### config.mk
export PLATFORM = ihp-sg13g2
export DESIGN_NAME = adc_capture_ctrl
export DESIGN_NICKNAME = d
export VERILOG_FILES = /design/src/rtl/adc_capture_ctrl.sv
export SDC_FILE = /design/constraint.sdc
export NUM_CORES = 1
export LEC_CHECK = 0
export ABC_AREA = 0
export BUFFER_PORTS_ARGS = -buffer_cell sg13g2_buf_2
export CAP_MARGIN = 20
export CORE_ASPECT_RATIO = 1.4
export CORE_MARGIN = 22
export CORE_UTILIZATION = 40
export DETAILED_ROUTE_END_ITERATION = 12
export HOLD_SLACK_MARGIN = 0.02
export PLACE_DENSITY = 0.62
export SYNTH_ARGS = -nofsm -noshare
export SYNTH_HDL_FRONTEND = slang
export SYNTH_SLANG_ARGS = --single-unit
### constraint.sdc
create_clock -name clk50 -period 2.2 [get_ports clk50]
set_clock_uncertainty 0.1 [all_clocks]
set_input_delay 0.11 -clock clk50 [delete_from_list [all_inputs] [get_ports clk50]]
set_output_delay 0.11 -clock clk50 [all_outputs]
set_load 0.005 [all_outputs]
### src/rtl/adc_capture_ctrl.sv
// Triggered ADC capture: arm, wait for trigger, decimate, pack 4x10-bit samples per 40-bit FIFO word.
// Latency: trigger cycle T -> first wren at T+5 (decim=0), then one word per 4*(decim+1) cycles.
// Backpressure: afull in a word's completion cycle drops that word and counts it (no stall, no retry).
// Build option ADC_TEST_PATTERN_EN: sample source becomes a 10-bit ramp restarted on arm.
module adc_capture_ctrl #(
    parameter int DECIM_W = 8,
    parameter int LEN_W   = 16
) (
    input  logic               clk50,
    input  logic               rst_n,
    input  logic [9:0]         idata,
    input  logic               adcovr,
    input  logic               arm,
    input  logic [1:0]         trig_mode,
    input  logic [9:0]         trig_level,
    input  logic               trig_ext,
    input  logic [DECIM_W-1:0] decim,
    input  logic [LEN_W-1:0]   cap_words,
    input  logic               afull,
    output logic [39:0]        odata,
    output logic               wren,
    output logic               busy,
    output logic               done,
    output logic [15:0]        ovf_cnt,
    output logic               ovr_seen
);

    typedef enum logic [1:0] {
        ST_IDLE    = 2'd0,
        ST_ARMED   = 2'd1,
        ST_CAPTURE = 2'd2,
        ST_DONE    = 2'd3
    } state_t;

    state_t             state_q, state_d;
    logic [1:0]         mode_q, mode_d;
    logic [9:0]         lvl_q, lvl_d;
    logic [DECIM_W-1:0] decim_q, decim_d;
    logic [DECIM_W-1:0] dcnt_q, dcnt_d;
    logic [LEN_W-1:0]   len_q, len_d;
    logic [LEN_W-1:0]   wcnt_q, wcnt_d;
    logic [1:0]         idx_q, idx_d;
    logic [29:0]        part_q, part_d;
    logic [39:0]        odata_q, odata_d;
    logic               wren_q, wren_d;
    logic               done_q, done_d;
    logic               ovr_q, ovr_d;
    logic [15:0]        ovf_q, ovf_d;
    logic               ovr0_q;

    logic [9:0]         cur_smp;
    logic [9:0]         prev_smp;
    logic               trig;
    logic               accept;
    logic               last_word;

`ifdef ADC_TEST_PATTERN_EN
    logic [9:0] ramp_q, ramp_d;
    logic [9:0] ramp_prev_q;

    always_ff @(posedge clk50 or negedge rst_n) begin
        if (!rst_n) begin
            ramp_q      <= '0;
            ramp_prev_q <= '0;
        end else begin
            ramp_q      <= ramp_d;
            ramp_prev_q <= ramp_q;
        end
    end

    assign cur_smp  = ramp_q;
    assign prev_smp = ramp_prev_q;
`else
    logic [9:0] s0_q;
    logic [9:0] s1_q;

    always_ff @(posedge clk50 or negedge rst_n) begin
        if (!rst_n) begin
            s0_q <= '0;
            s1_q <= '0;
        end else begin
            s0_q <= idata;
            s1_q <= s0_q;
        end
    end

    assign cur_smp  = s0_q;
    assign prev_smp = s1_q;
`endif

    // Over-range flag registered alongside the sample so it lines up with cur_smp.
    always_ff @(posedge clk50 or negedge rst_n) begin
        if (!rst_n) begin
            ovr0_q <= 1'b0;
        end else begin
            ovr0_q <= adcovr;
        end
    end

    always_comb begin
        trig = 1'b0;
        case (mode_q)
            2'b00:   trig = 1'b1;
            2'b01:   trig = (prev_smp < lvl_q) && (cur_smp >= lvl_q);
            2'b10:   trig = (prev_smp >= lvl_q) && (cur_smp < lvl_q);
            default: trig = trig_ext;
        endcase
    end

    assign accept    = (state_q == ST_CAPTURE) && (dcnt_q == '0);
    // len_q == 0 wraps to all-ones here, giving the full 2**LEN_W word capture.
    assign last_word = (wcnt_q == (len_q - LEN_W'(1)));

    always_comb begin
        state_d = state_q;
        mode_d  = mode_q;
        lvl_d   = lvl_q;
        decim_d = decim_q;
        len_d   = len_q;
        dcnt_d  = dcnt_q;
        wcnt_d  = wcnt_q;
        idx_d   = idx_q;
        part_d  = part_q;
        odata_d = odata_q;
        ovf_d   = ovf_q;
        ovr_d   = ovr_q;
        wren_d  = 1'b0;
        done_d  = 1'b0;
`ifdef ADC_TEST_PATTERN_EN
        ramp_d  = ramp_q;
`endif
        case (state_q)
            ST_IDLE: begin
                if (arm) begin
                    state_d = ST_ARMED;
                    mode_d  = trig_mode;
                    lvl_d   = trig_level;
                    decim_d = decim;
                    len_d   = cap_words;
                    dcnt_d  = '0;
                    wcnt_d  = '0;
                    idx_d   = '0;
                    part_d  = '0;
                    ovf_d   = '0;
                    ovr_d   = 1'b0;
`ifdef ADC_TEST_PATTERN_EN
                    ramp_d  = '0;
`endif
                end
            end
            ST_ARMED: begin
                if (trig) begin
                    state_d = ST_CAPTURE;
                end
            end
            ST_CAPTURE: begin
                dcnt_d = (dcnt_q == decim_q) ? '0 : dcnt_q + DECIM_W'(1);
                if (accept) begin
                    ovr_d = ovr_q | ovr0_q;
                    idx_d = idx_q + 2'd1;
`ifdef ADC_TEST_PATTERN_EN
                    ramp_d = ramp_q + 10'd1;
`endif
                    case (idx_q)
                        2'd0: part_d[9:0]   = cur_smp;
                        2'd1: part_d[19:10] = cur_smp;
                        2'd2: part_d[29:20] = cur_smp;
                        default: begin
                            wcnt_d = wcnt_q + LEN_W'(1);
                            if (afull) begin
                                ovf_d = (ovf_q == 16'hFFFF) ? ovf_q : ovf_q + 16'd1;
                            end else begin
                                wren_d  = 1'b1;
                                odata_d = {cur_smp, part_q};
                            end
                            if (last_word) begin
                                state_d = ST_DONE;
                            end
                        end
                    endcase
                end
            end
            default: begin
                done_d  = 1'b1;
                state_d = ST_IDLE;
            end
        endcase
    end

    always_ff @(posedge clk50 or negedge rst_n) begin
        if (!rst_n) begin
            state_q <= ST_IDLE;
            mode_q  <= '0;
            lvl_q   <= '0;
            decim_q <= '0;
            len_q   <= '0;
            dcnt_q  <= '0;
            wcnt_q  <= '0;
            idx_q   <= '0;
            part_q  <= '0;
            odata_q <= '0;
            ovf_q   <= '0;
            ovr_q   <= 1'b0;
            wren_q  <= 1'b0;
            done_q  <= 1'b0;
        end else begin
            state_q <= state_d;
            mode_q  <= mode_d;
            lvl_q   <= lvl_d;
            decim_q <= decim_d;
            len_q   <= len_d;
            dcnt_q  <= dcnt_d;
            wcnt_q  <= wcnt_d;
            idx_q   <= idx_d;
            part_q  <= part_d;
            odata_q <= odata_d;
            ovf_q   <= ovf_d;
            ovr_q   <= ovr_d;
            wren_q  <= wren_d;
            done_q  <= done_d;
        end
    end

    assign odata    = odata_q;
    assign wren     = wren_q;
    assign done     = done_q;
    assign busy     = (state_q == ST_ARMED) || (state_q == ST_CAPTURE);
    assign ovf_cnt  = ovf_q;
    assign ovr_seen = ovr_q;

endmodule

-- Word-level counts from Yosys, hierarchy flattened
Index checks and enable logic that the tools add are counted.
- $add $sub $neg: 5
- reductions and logical operators: 21
- magnitude comparators: 4
- muxes and demuxes: 36
- bitwise operators: 3
- equal/unequal tests: 19
- operator list (cell ; number):
    $mux W16 ; 7
    $pmux W16 S2 ; 2
    $mux W30 ; 2
    $pmux W30 S2 ; 1
    $add A16 B1 Y16 const B ; 2
    $mux W10 ; 3
    $ge A10 B10 Y1 ; 2
    $lt A10 B10 Y1 ; 2
    $reduce_and A4 Y1 ; 5
    $eq A16 B16 Y1 ; 1
    $eq A16 B16 Y1 const B ; 1
    $mux W8 ; 2
    $pmux W8 S2 ; 1
    $sub A16 B1 Y16 const B ; 1
    $mux W2 ; 7
    $ne A2 B2 Y1 const B ; 7
    $add A8 B1 Y8 const B ; 1
    $eq A8 B8 Y1 ; 1
    $logic_not A8 Y1 ; 1
    $mux W1 ; 7
    $eq A2 B1 Y1 const B ; 3
    $eq A2 B2 Y1 const B ; 3
    $logic_not A2 Y1 ; 3
    $ne A2 B1 Y1 const B ; 3
    15 further kinds ; 20
- register bits: 174
- output and inout bits: 60
- logic and storage cells: 107

-- Depth between registers and ports, before layout
Gate-level depths: netlist of run 1.
- depth after elaboration: 6
- depth in mapped cells: 13
- depth with buffers taken out: 8

-- Worst setup path before layout of run 1
OpenSTA, ideal clock, no wires.
- path kind: reg2reg
- start point: register ovf_q[0] (netlist: ovf_cnt[0])
- end point: register ovf_q[11] (netlist: ovf_cnt[11])
- required time: 1973 ps
- cell stages (with the launch flop): 14
- buffers on the path: 5
- setup slack: 556 ps
- setup time: 127 ps
- data arrival time: 1417 ps
- clock period less this slack: 1644 ps
- path through: dfrbpq_1 -> buf_4 -> and3_1 -> buf_2 -> and3_1 -> buf_2 -> and4_1 -> nand4_1 -> nand2_1 -> a21o_1 -> buf_4 -> buf_8 -> o21ai_1 -> o21ai_1
- cells in the longest elaborated chain, start to end: 6
- elaborated cells on any way between the ends: 9
- those cells by class: add/sub: 1; eq/ne: 2; mux: 5; reduce/logical: 1
- RTL lines (element ; line ; text):
    start, declared ; 48 ; logic [15:0] ovf_q, ovf_d;
    start signal, assigned ; 217 ; ovf_q <= ovf_d;
    $add A16 B1 Y16 ; 171 ; ovf_d = (ovf_q == 16'hFFFF) ? ovf_q : ovf_q + 16'd1;
    $mux W16 ; 171 ;
    $mux W16 ; 170 ; if (afull) begin
    $mux W16 ; 164 ; case (idx_q)
    $mux W16 ; 158 ; if (accept) begin
    $pmux W16 S2 ; 132 ; case (state_q)
Parallel ways exist; a longest one is shown, timed or not. The select of a mux whose other input is x is not followed.
A chain may end at the register's enable or synchronous reset.

-- Final worst setup path of run 1
- start point: register ovf_q[0] (netlist: ovf_cnt[0])
- end point: register ovf_q[9] (netlist: ovf_cnt[9])
Same word-level chain as after synthesis.

==> results.yml, run 1 <==
worst_setup_path:
  reg2reg_from: "ovf_cnt[0]"
  crit_type: "register to register"
  cpPeakStageDelay_ps: 250
  cp_max_fo: 8
  endpoint_kind: "register"
  rrSetupSlack_ps: 350
  crit_required_ps: 2340
  cp_cell_sequence: "and3_1 > and3_1 > and4_1 > nand4_1 > nand2_1 > a21o_1 > buf_1 > o21ai_1 > o21ai_1"
  r2r-end: "ovf_cnt[9]"
  startpoint_type: "register"
  critPathLaunch: "ovf_cnt[0]"
  cp_data_arrival_time_ps: 1990
  ff2ff_path_depth: 9
  crit_path_end: "ovf_cnt[9]"
  slowest_stage: "dfrbpq_1"
logic_synthesis:
  synthCells: 706
  ys.flop_type: "dfrbpq_1"
  ys_ff_latch: 174
  synth_area_mm2: 0.01452
  synth.area.top_cells: "dfrbpq_1 (59%), mux2_1 (12%), o21ai_1 (3.6%)"
  yosys.area.top_type: "dfrbpq_1"
  ys_seq_area_share_pct: 58.73
  synth_top_cell_area_share_pct: 58.73
  syn_nets: 758
  postSynthAreaPerCell_um2: 20.56
  ys_types: 36
  yosys_warnings: 1
run_status:
  violations: "fanout limit"
  outcome: "finished with violations"
final_layout:
  fill_cells: 1942
  syn2layout_area_growth_pct: 23.93
  final_cells: 950
  n_antenna_cell: 0
  fin_util_pct: 50.16
  nNetsFinal: 990
  drive_gt1_share_pct: 18.32
pwr:
  vdd.ir_drop.worst_mv: 7.642
  power_mw: 10.39
  p_leak_nw: 1257
  powerDensity_mw_per_mm2: 577.5
cts:
  cts_tree: "done"
  clk_pin_slew_worst_paths_ps: 30
  clockRootBuffer: "buf_8"
  cts_setup_buffers: 0
  cts_max_path_buffers: 3
  clk_latency_ps: 370
  cts_sinks: 174
  h-tree-depth: 5
  cts_buffers: 49
sta:
  setup_tns_ps: 0
  max_clock_freq_ghz: 0.5397
  rsz0062_at_grt: "no"
  worstMarginPinSlew_ps: 389.3
  drv_slew: 0
  final-hold-violation-count: 0
  finalSetupViolations: 0
  relSlewSlack_pct: 84.47
  setup_slack_ps: 347.0
  drv_fanout: 1
  finalCriticalPeriod_ps: 1853
  period_share_pct: 84.23
route:
  top_layer: "Metal4"
  metal2_length_mm: 14.68
  wl_metal4_um: 397
  drt_iter0_drc: 260
  wl_metal3_mm: 11.07
  wire_per_inst_um: 27.53
  first_pass_iters: 4
  vias_per_cell: 5.862
  drtAntennaViolNets: 0
  routed_wl_mm: 26.15
  vias: 5569
  route.detailed.drc: 0
die:
  core-area_mm2: 0.03586
  rows: 59
  tap-cell-count: 0
  start_util_pct: 40.48
  die_area_mm2: 0.05522
  boundaryPins: 112
  die_h_um: 269.4
  die_x_um: 205.0
global_route:
  grt_pass1_wl_mm: 40.41
  grt_use_total_pct: 6.420
  grt_antenna_before_repair: 0
  grt_max_degree: 17
  grt_overflow: 0
  grt_pass1_vias: 5803
place:
  dp_cells: 836
  place_hpwl_mm: 19.69
  io_buffers: 111
  gp_congestion: 0.5094
  dp_slack_ps: 349.0
min_path:
  min_from: "idata[5]"
  hold_path.class: "primary input to register"
flow_run:
  drv_cap: 0
worst max-delay path, delay by kind of cell (launching register included):
kind / cells / cell delay [ps]
AND/OR/NAND/NOR: 5 / 880
flip-flops: 1 / 250
AO/OA/AOI/OAI: 3 / 290
buffers and inverters: 1 / 190
per-layer routing:
layer	up-vias	global-route usage [%]
Metal5	-	0
Metal4	0	0.03187
Metal3	55	9.809
Metal2	2452	16.58
Metal1	3062	-
power breakdown:
part	switching, mW	total [mW]	internal [mW]
combinational	0.800	1.79	0.986
clock	1.01	3.19	2.17
sequential	0.319	5.41	5.09
cell usage after synthesis (16+ instances only):
cell and number:
xor2_1 16, o21ai_1 58, nand2b_1 29, nand4_1 17
buf_1 24, inv_1 16, nand2_1 43, and2_1 24
a21oi_1 18, nand3_1 30, nor2b_1 20, dfrbpq_1 174
nor2_1 38, mux2_1 99, xnor2_1 21
stage by stage:
step	hold WS, ps	cell area, um2
detailed placement	101.5	15570
CTS	66.90	17990
global route	58.76	17990
finish	98.87	17990
global placement	101.9	15570
floorplan	42.23	14520
sequential cells by signal, summed over array words and instances, names as in the netlist:
signal / flops
ovr_seen: 1
len_q: 16
state_q: 2
wren: 1
odata: 40
mode_q: 2
ovr0_q: 1
wcnt_q: 16
ovf_cnt: 16
prev_smp: 10
part_q: 30
idx_q: 2
cur_smp: 10
done: 1
dcnt_q: 8
decim_q: 8
lvl_q: 10
layout make-up:
cell class / instances / area [um2] / area share (%)
clock buffers: 49 / 1504 / 8.362
clock inverters: 14 / 76.20 / 0.4236
inverters: 16 / 87.09 / 0.4842
multi-input cells: 473 / 5487 / 30.50
flip-flops and latches: 174 / 8524 / 47.39
repair buffers: 224 / 2310 / 12.84
layout by cell type (no fill, tap or decap), types with 29 or more instances in the layout:
cell type      count
buf_1             59
buf_2            113
buf_8             34
dfrbpq_1         174
dlygate4sd3_1     51
inv_1             30
mux2_1            99
nand2_1           43
nand2b_1          29
nand3_1           30
nor2_1            38
o21ai_1           58
cells by family after synthesis:
kind of cell	Yosys count	synth area share (%)
flip-flops	174	58.73
AND/OR/NAND/NOR	247	15.69
buffers and inverters	59	3.475
XOR/XNOR	37	3.700
multiplexers	100	12.51
AO/OA/AOI/OAI	89	5.899
worst min path at each step:
stage                     slack [ps]  depth (start not counted)    endpoint
after detailed placement         100                          1      ovr0_q
final                            100                          2  cur_smp[5]
after floorplan                   40                          0  cur_smp[0]
after global routing              60                          2  cur_smp[5]
after CTS                         70                          2  cur_smp[5]
after global placement           100                          1      ovr0_q
timing repair:
action | in CTS | in global routing
hold endpoints to repair | 52 | 0
resized for setup | 0 | 0
endpoints found under the setup margin | 0 | 0
hold buffers | 51 | 0
No activity file was read; power rests on OpenSTA's default activity.
==> run 2: changes to the inputs <==
==> constraint.sdc (replaced) <==
create_clock -name clk50 -period 1.8 [get_ports clk50]
set_clock_uncertainty 0.1 [all_clocks]
set_input_delay 0.09 -clock clk50 [delete_from_list [all_inputs] [get_ports clk50]]
set_output_delay 0.09 -clock clk50 [all_outputs]
set_load 0.005 [all_outputs]
==> run 2 against run 1 <==
  * Flip-flop and latch count is the same
  * The run still ends with fanout limit unresolved
  * Maximum frequency grew 8.5%
  * Critical path type unchanged
  * Via count grew 1.2%
  * Count of clock-buffer cells in the layout is the same
  * Critical endpoint is now state_q[0]
==> results.yml, run 2 (same netlist as run 1, synthesis figures left out) <==
route:
  drt_iter0_drc: 235
  route.detailed.drc: 0
  vias: 5637
  wire_per_inst_um: 27.54
  vias_per_cell: 5.776
  routed_wl_mm: 26.88
  drtAntennaViolNets: 0
  first_pass_iters: 4
  wl_metal3_mm: 10.88
  wl_metal4_um: 714
  metal2_length_mm: 15.28
die:
  rows: 59
  die_area_mm2: 0.05522
  die_x_um: 205.0
  tap-cell-count: 0
  start_util_pct: 40.48
  boundaryPins: 112
  core-area_mm2: 0.03586
  die_h_um: 269.4
final_layout:
  syn2layout_area_growth_pct: 25.85
  n_antenna_cell: 0
  final_cells: 976
  fill_cells: 1937
  final_common_cell: "dfrbpq_1"
  largest_register_ffs: 40
  nNetsFinal: 1016
  final_cell_mix: "dfrbpq_1 (172), buf_2 (116), mux2_1 (99)"
  drive_gt1_share_pct: 18.95
  final_cell_area_mm2: 0.01827
worst_setup_path:
  cp_data_arrival_time_ps: 1860
  startpoint_type: "register"
  crit_required_ps: 1950
  critPathLaunch: "len_q[0]"
  endpoint_kind: "register"
  crit_type: "register to register"
  reg2reg_from: "len_q[0]"
  ff2ff_path_depth: 9
  cp_max_fo: 4
place:
  placed_area_mm2: 0.01581
  dp_cells: 858
  gp_congestion: 0.5121
  place_hpwl_mm: 20.04
  io_buffers: 111
pwr:
  power_mw: 12.78
  vdd.ir_drop.worst_mv: 7.825
  powerDensity_mw_per_mm2: 699.8
  p_leak_nw: 1241
cts:
  cts_max_path_buffers: 3
  clk_pin_slew_worst_paths_ps: 30
  clockRootBuffer: "buf_8"
  cts_buffers: 49
  cts_sinks: 174
  cts_tree: "done"
  clk_latency_ps: 370
  h-tree-depth: 5
run_status:
  violations: "fanout limit"
  outcome: "finished with violations"
global_route:
  grt_antenna_before_repair: 0
  grt_max_degree: 17
  grt_overflow: 0
  grt_pass1_vias: 5980
  grt_use_total_pct: 6.627
  grt_pass1_wl_mm: 41.82
sta:
  max_clock_freq_ghz: 0.5857
  worstMarginPinSlew_ps: 368.5
  finalCriticalPeriod_ps: 1707
  relSlewSlack_pct: 85.30
  rsz0062_at_grt: "yes"
  final-hold-violation-count: 0
  drv_fanout: 1
  drv_slew: 0
  finalSetupViolations: 0
  setup_tns_ps: 0
  holdWs_ps: 74.31
  period_share_pct: 94.85
min_path:
  holdPathStages: 6
  hold_path.class: "primary input to register"
  min_from: "trig_ext"
flow_run:
  drv_cap: 0
-- run 2: metal layers --
layer	up-vias	global-route usage (%)	part of all wire, %
Metal3	69	9.859	40
Metal5	-	0	0
Metal4	0	0.02390	2.7
Metal2	2467	17.46	57
Metal1	3101	-	-
-- run 2: path summary, 6_finish.rpt --
kind | end | slack (ps)
worst max-delay path | state_q[0] | 90
worst min-delay path | state_q[1] | 70
worst max register to register | state_q[0] | 90
worst min register to register | prev_smp[4] | 180
max in group asynchronous | wcnt_q[14] | 750
min in group asynchronous | decim_q[7] | 360
-- run 2: final cells by class --
class                           count  area, um2  share of cell area [%]
Clock inverter                     14      76.20                  0.4172
Sequential cell                   174       8528                   46.68
Inverter                           16      87.09                  0.4768
Multi-Input combinational cell    473       5499                   30.11
Clock buffer                       49       1504                   8.234
Timing Repair Buffer              250       2573                   14.08
-- run 2: critical path, stage by stage (launching register included) --
cell and delay (ps):
dfrbpq_2 190, or4_1 220, buf_2 100, or3_2 170, mux2_1 120, o21ai_1 100, nand4_1 150, or4_1 230
o21ai_1 110, a21o_1 90
-- run 2: metrics by stage --
stage                     util (%)  worst slack, ps
final                        50.94            92.77
after detailed placement     44.10            31.60
after floorplan                  -            156.1
after CTS                    50.78            35.97
after global placement       44.10            85.29
after global routing         50.94           -9.362
-- run 2: power breakdown --
part           switching [mW]  internal, mW  total, mW
Combinational            1.06          1.26       2.32
Clock                    1.23          2.66       3.89
Sequential              0.348          6.23       6.57
Total                    2.64          10.1       12.8
-- run 2: timing repair --
action                     in CTS  in global routing
setup endpoints to repair       0                  9
hold buffers                   50                  0
setup buffers                   0                  5
hold endpoints to repair       60                  0
gates resized for setup         0                  6
==> run 3: changes to the inputs <==
==> constraint.sdc (replaced) <==
create_clock -name clk50 -period 1.7 [get_ports clk50]
set_clock_uncertainty 0.1 [all_clocks]
set_input_delay 0.085 -clock clk50 [delete_from_list [all_inputs] [get_ports clk50]]
set_output_delay 0.085 -clock clk50 [all_outputs]
set_load 0.005 [all_outputs]
==> run 3 against run 2 <==
  * The flow still finishes with violations (fanout limit)
  * Count of clock-buffer cells in the layout unchanged
  * Largest power group unchanged
  * Cell area increased by 0.40%
  * Critical path depth unchanged
  * Cell count increased by 1.3%
  * Worst setup slack got worse by 87 ps
  * Flip-flop and latch count unchanged
  * Register-to-register slack got worse by 90 ps
  * Die area unchanged
  * Highest routed layer unchanged
  * Hold slack improved by 2.0 ps
  * Via count increased by 1.8%
  * Largest cell class unchanged
  * Wire length decreased by 0.88%
  * Critical endpoint unchanged
  * First-iteration DRC count increased by 19%
==> results.yml, run 3 (same netlist as run 1, synthesis figures left out) <==
min_path:
  min_to: "ovr0_q"
  hold_path.class: "primary input to register"
  min_from: "adcovr"
  holdPathStages: 2
cts:
  clk_latency_ps: 370
  clockRootBuffer: "buf_8"
  cts_sinks: 174
  cts_max_path_buffers: 3
  cts_tree: "done"
  cts_buffers: 49
  clk_pin_slew_worst_paths_ps: 30
  h-tree-depth: 5
worst_setup_path:
  cp_max_fo: 4
  r2r-end: "state_q[0]"
  cpPeakStageDelay_ps: 240
  slowest_stage: "or4_1"
  ff2ff_path_depth: 9
  crit_required_ps: 1850
  endpoint_kind: "register"
  cp_cell_sequence: "or4_1 > buf_2 > or3_2 > mux2_1 > o21ai_1 > nand4_1 > or4_1 > o21ai_1 > a21o_1"
  startpoint_type: "register"
  reg2reg_from: "len_q[0]"
  rrSetupSlack_ps: 5
  crit_type: "register to register"
  cp_data_arrival_time_ps: 1850
final_layout:
  n_antenna_cell: 0
  final_common_cell: "dfrbpq_1"
  fill_cells: 1958
  ff_latch_area_mm2: 0.008524
  nNetsFinal: 1029
  drive_gt1_share_pct: 19.31
  syn2layout_area_growth_pct: 26.35
  final_cell_mix: "dfrbpq_1 (174), buf_2 (122), mux2_1 (99)"
  fin_util_pct: 51.14
  largest_register_ffs: 40
  multi_input_area_mm2: 0.005510
die:
  boundaryPins: 112
  die_area_mm2: 0.05522
  start_util_pct: 40.48
  die_h_um: 269.4
  core-area_mm2: 0.03586
  tap-cell-count: 0
  rows: 59
  die_x_um: 205.0
pwr:
  powerDensity_mw_per_mm2: 738.7
  p_leak_nw: 1232
  power_mw: 13.55
  vdd.ir_drop.worst_mv: 6.692
global_route:
  grt_overflow: 0
  grt_pass1_wl_mm: 41.82
  grt_pass1_vias: 6066
  grt_max_degree: 17
  grt_use_total_pct: 6.609
  grt_antenna_before_repair: 0
sta:
  finalSetupViolations: 0
  max_clock_freq_ghz: 0.5901
  worstMarginPinSlew_ps: 310.9
  finalCriticalPeriod_ps: 1695
  setup_tns_ps: 0
  period_share_pct: 99.68
  rsz0062_at_grt: "yes"
  relSlewSlack_pct: 87.60
  final-hold-violation-count: 0
  setup_slack_ps: 5.397
  drv_fanout: 1
  drv_slew: 0
route:
  first_pass_iters: 4
  wire_per_inst_um: 26.94
  drtAntennaViolNets: 0
  vias: 5739
  routed_wl_mm: 26.64
  route.detailed.drc: 0
  drt_iter0_drc: 279
  vias_per_cell: 5.803
run_status:
  outcome: "finished with violations"
  violations: "fanout limit"
place:
  gp_congestion: 0.5079
  place_hpwl_mm: 20.16
  dp_slack_ps: 7.830
  io_buffers: 111
flow_run:
  drv_cap: 0
[run 3: changes by cell type in the layout (fill, tap and decap cells not counted), sizes merged]
cell,delta
buf,+13
[run 3: metal layers]
metal	routed length (um)	GRT usage [%]
Metal4	375	0.1275
Metal2	15190	17.14
Metal3	11080	9.965
Metal5	0	0
[run 3: report_power, final]
part | internal (mW) | switching (mW) | total, mW
combinational | 1.35 | 1.15 | 2.50
clock | 2.81 | 1.31 | 4.12
sequential | 6.59 | 0.335 | 6.92
[run 3: layout make-up]
type	count	share of cell area, %
clock buffers	49	8.201
clock inverters	14	0.4155
multi-input cells	473	30.05
flip-flops and latches	174	46.48
inverters	16	0.4749
repair buffers	263	14.38
[run 3: worst max-delay path by stage]
stage             endpoint        from  slack, ps  depth (start not counted)
2_1_floorplan  ovf_cnt[11]  ovf_cnt[0]         60                         13
3_3_place_gp   ovf_cnt[12]  ovf_cnt[2]         40                          9
3_5_place_dp   ovf_cnt[12]  ovf_cnt[5]          8                          9
4_1_cts          odata[22]   dcnt_q[7]         10                          8
5_1_grt         state_q[0]    len_q[2]        -60                          9
6_report        state_q[0]    len_q[0]          5                          9
[run 3: metrics by stage]
| stage | instances | instance area, um2 | hold slack [ps] |
|---|---|---|---|
| after global routing | 989 | 18340 | 40.63 |
| final | 989 | 18340 | 76.31 |
| after global placement | 872 | 15880 | 76.64 |
| after CTS | 985 | 18280 | 36.30 |
| after floorplan | 706 | 14520 | 17.23 |
| after detailed placement | 872 | 15880 | 76.46 |
[run 3: repair_timing]
action / 4_1_cts / 5_1_grt
endpoints found under the hold margin: 57 / 0
hold buffers: 50 / 0
resized for setup: 1 / 8
pin swaps: 1 / 9
endpoints found under the setup margin: 2 / 46
setup buffers: 0 / 4
[run 3: worst max-delay path, delay by kind of cell (launching register included)]
family                 cells  cell delay [ps]
muxes                      1              120
DFF                        1              170
buffers and inverters      1              100
and+or+nand+nor            4              790
AOI/OAI and AO/OA          3              290
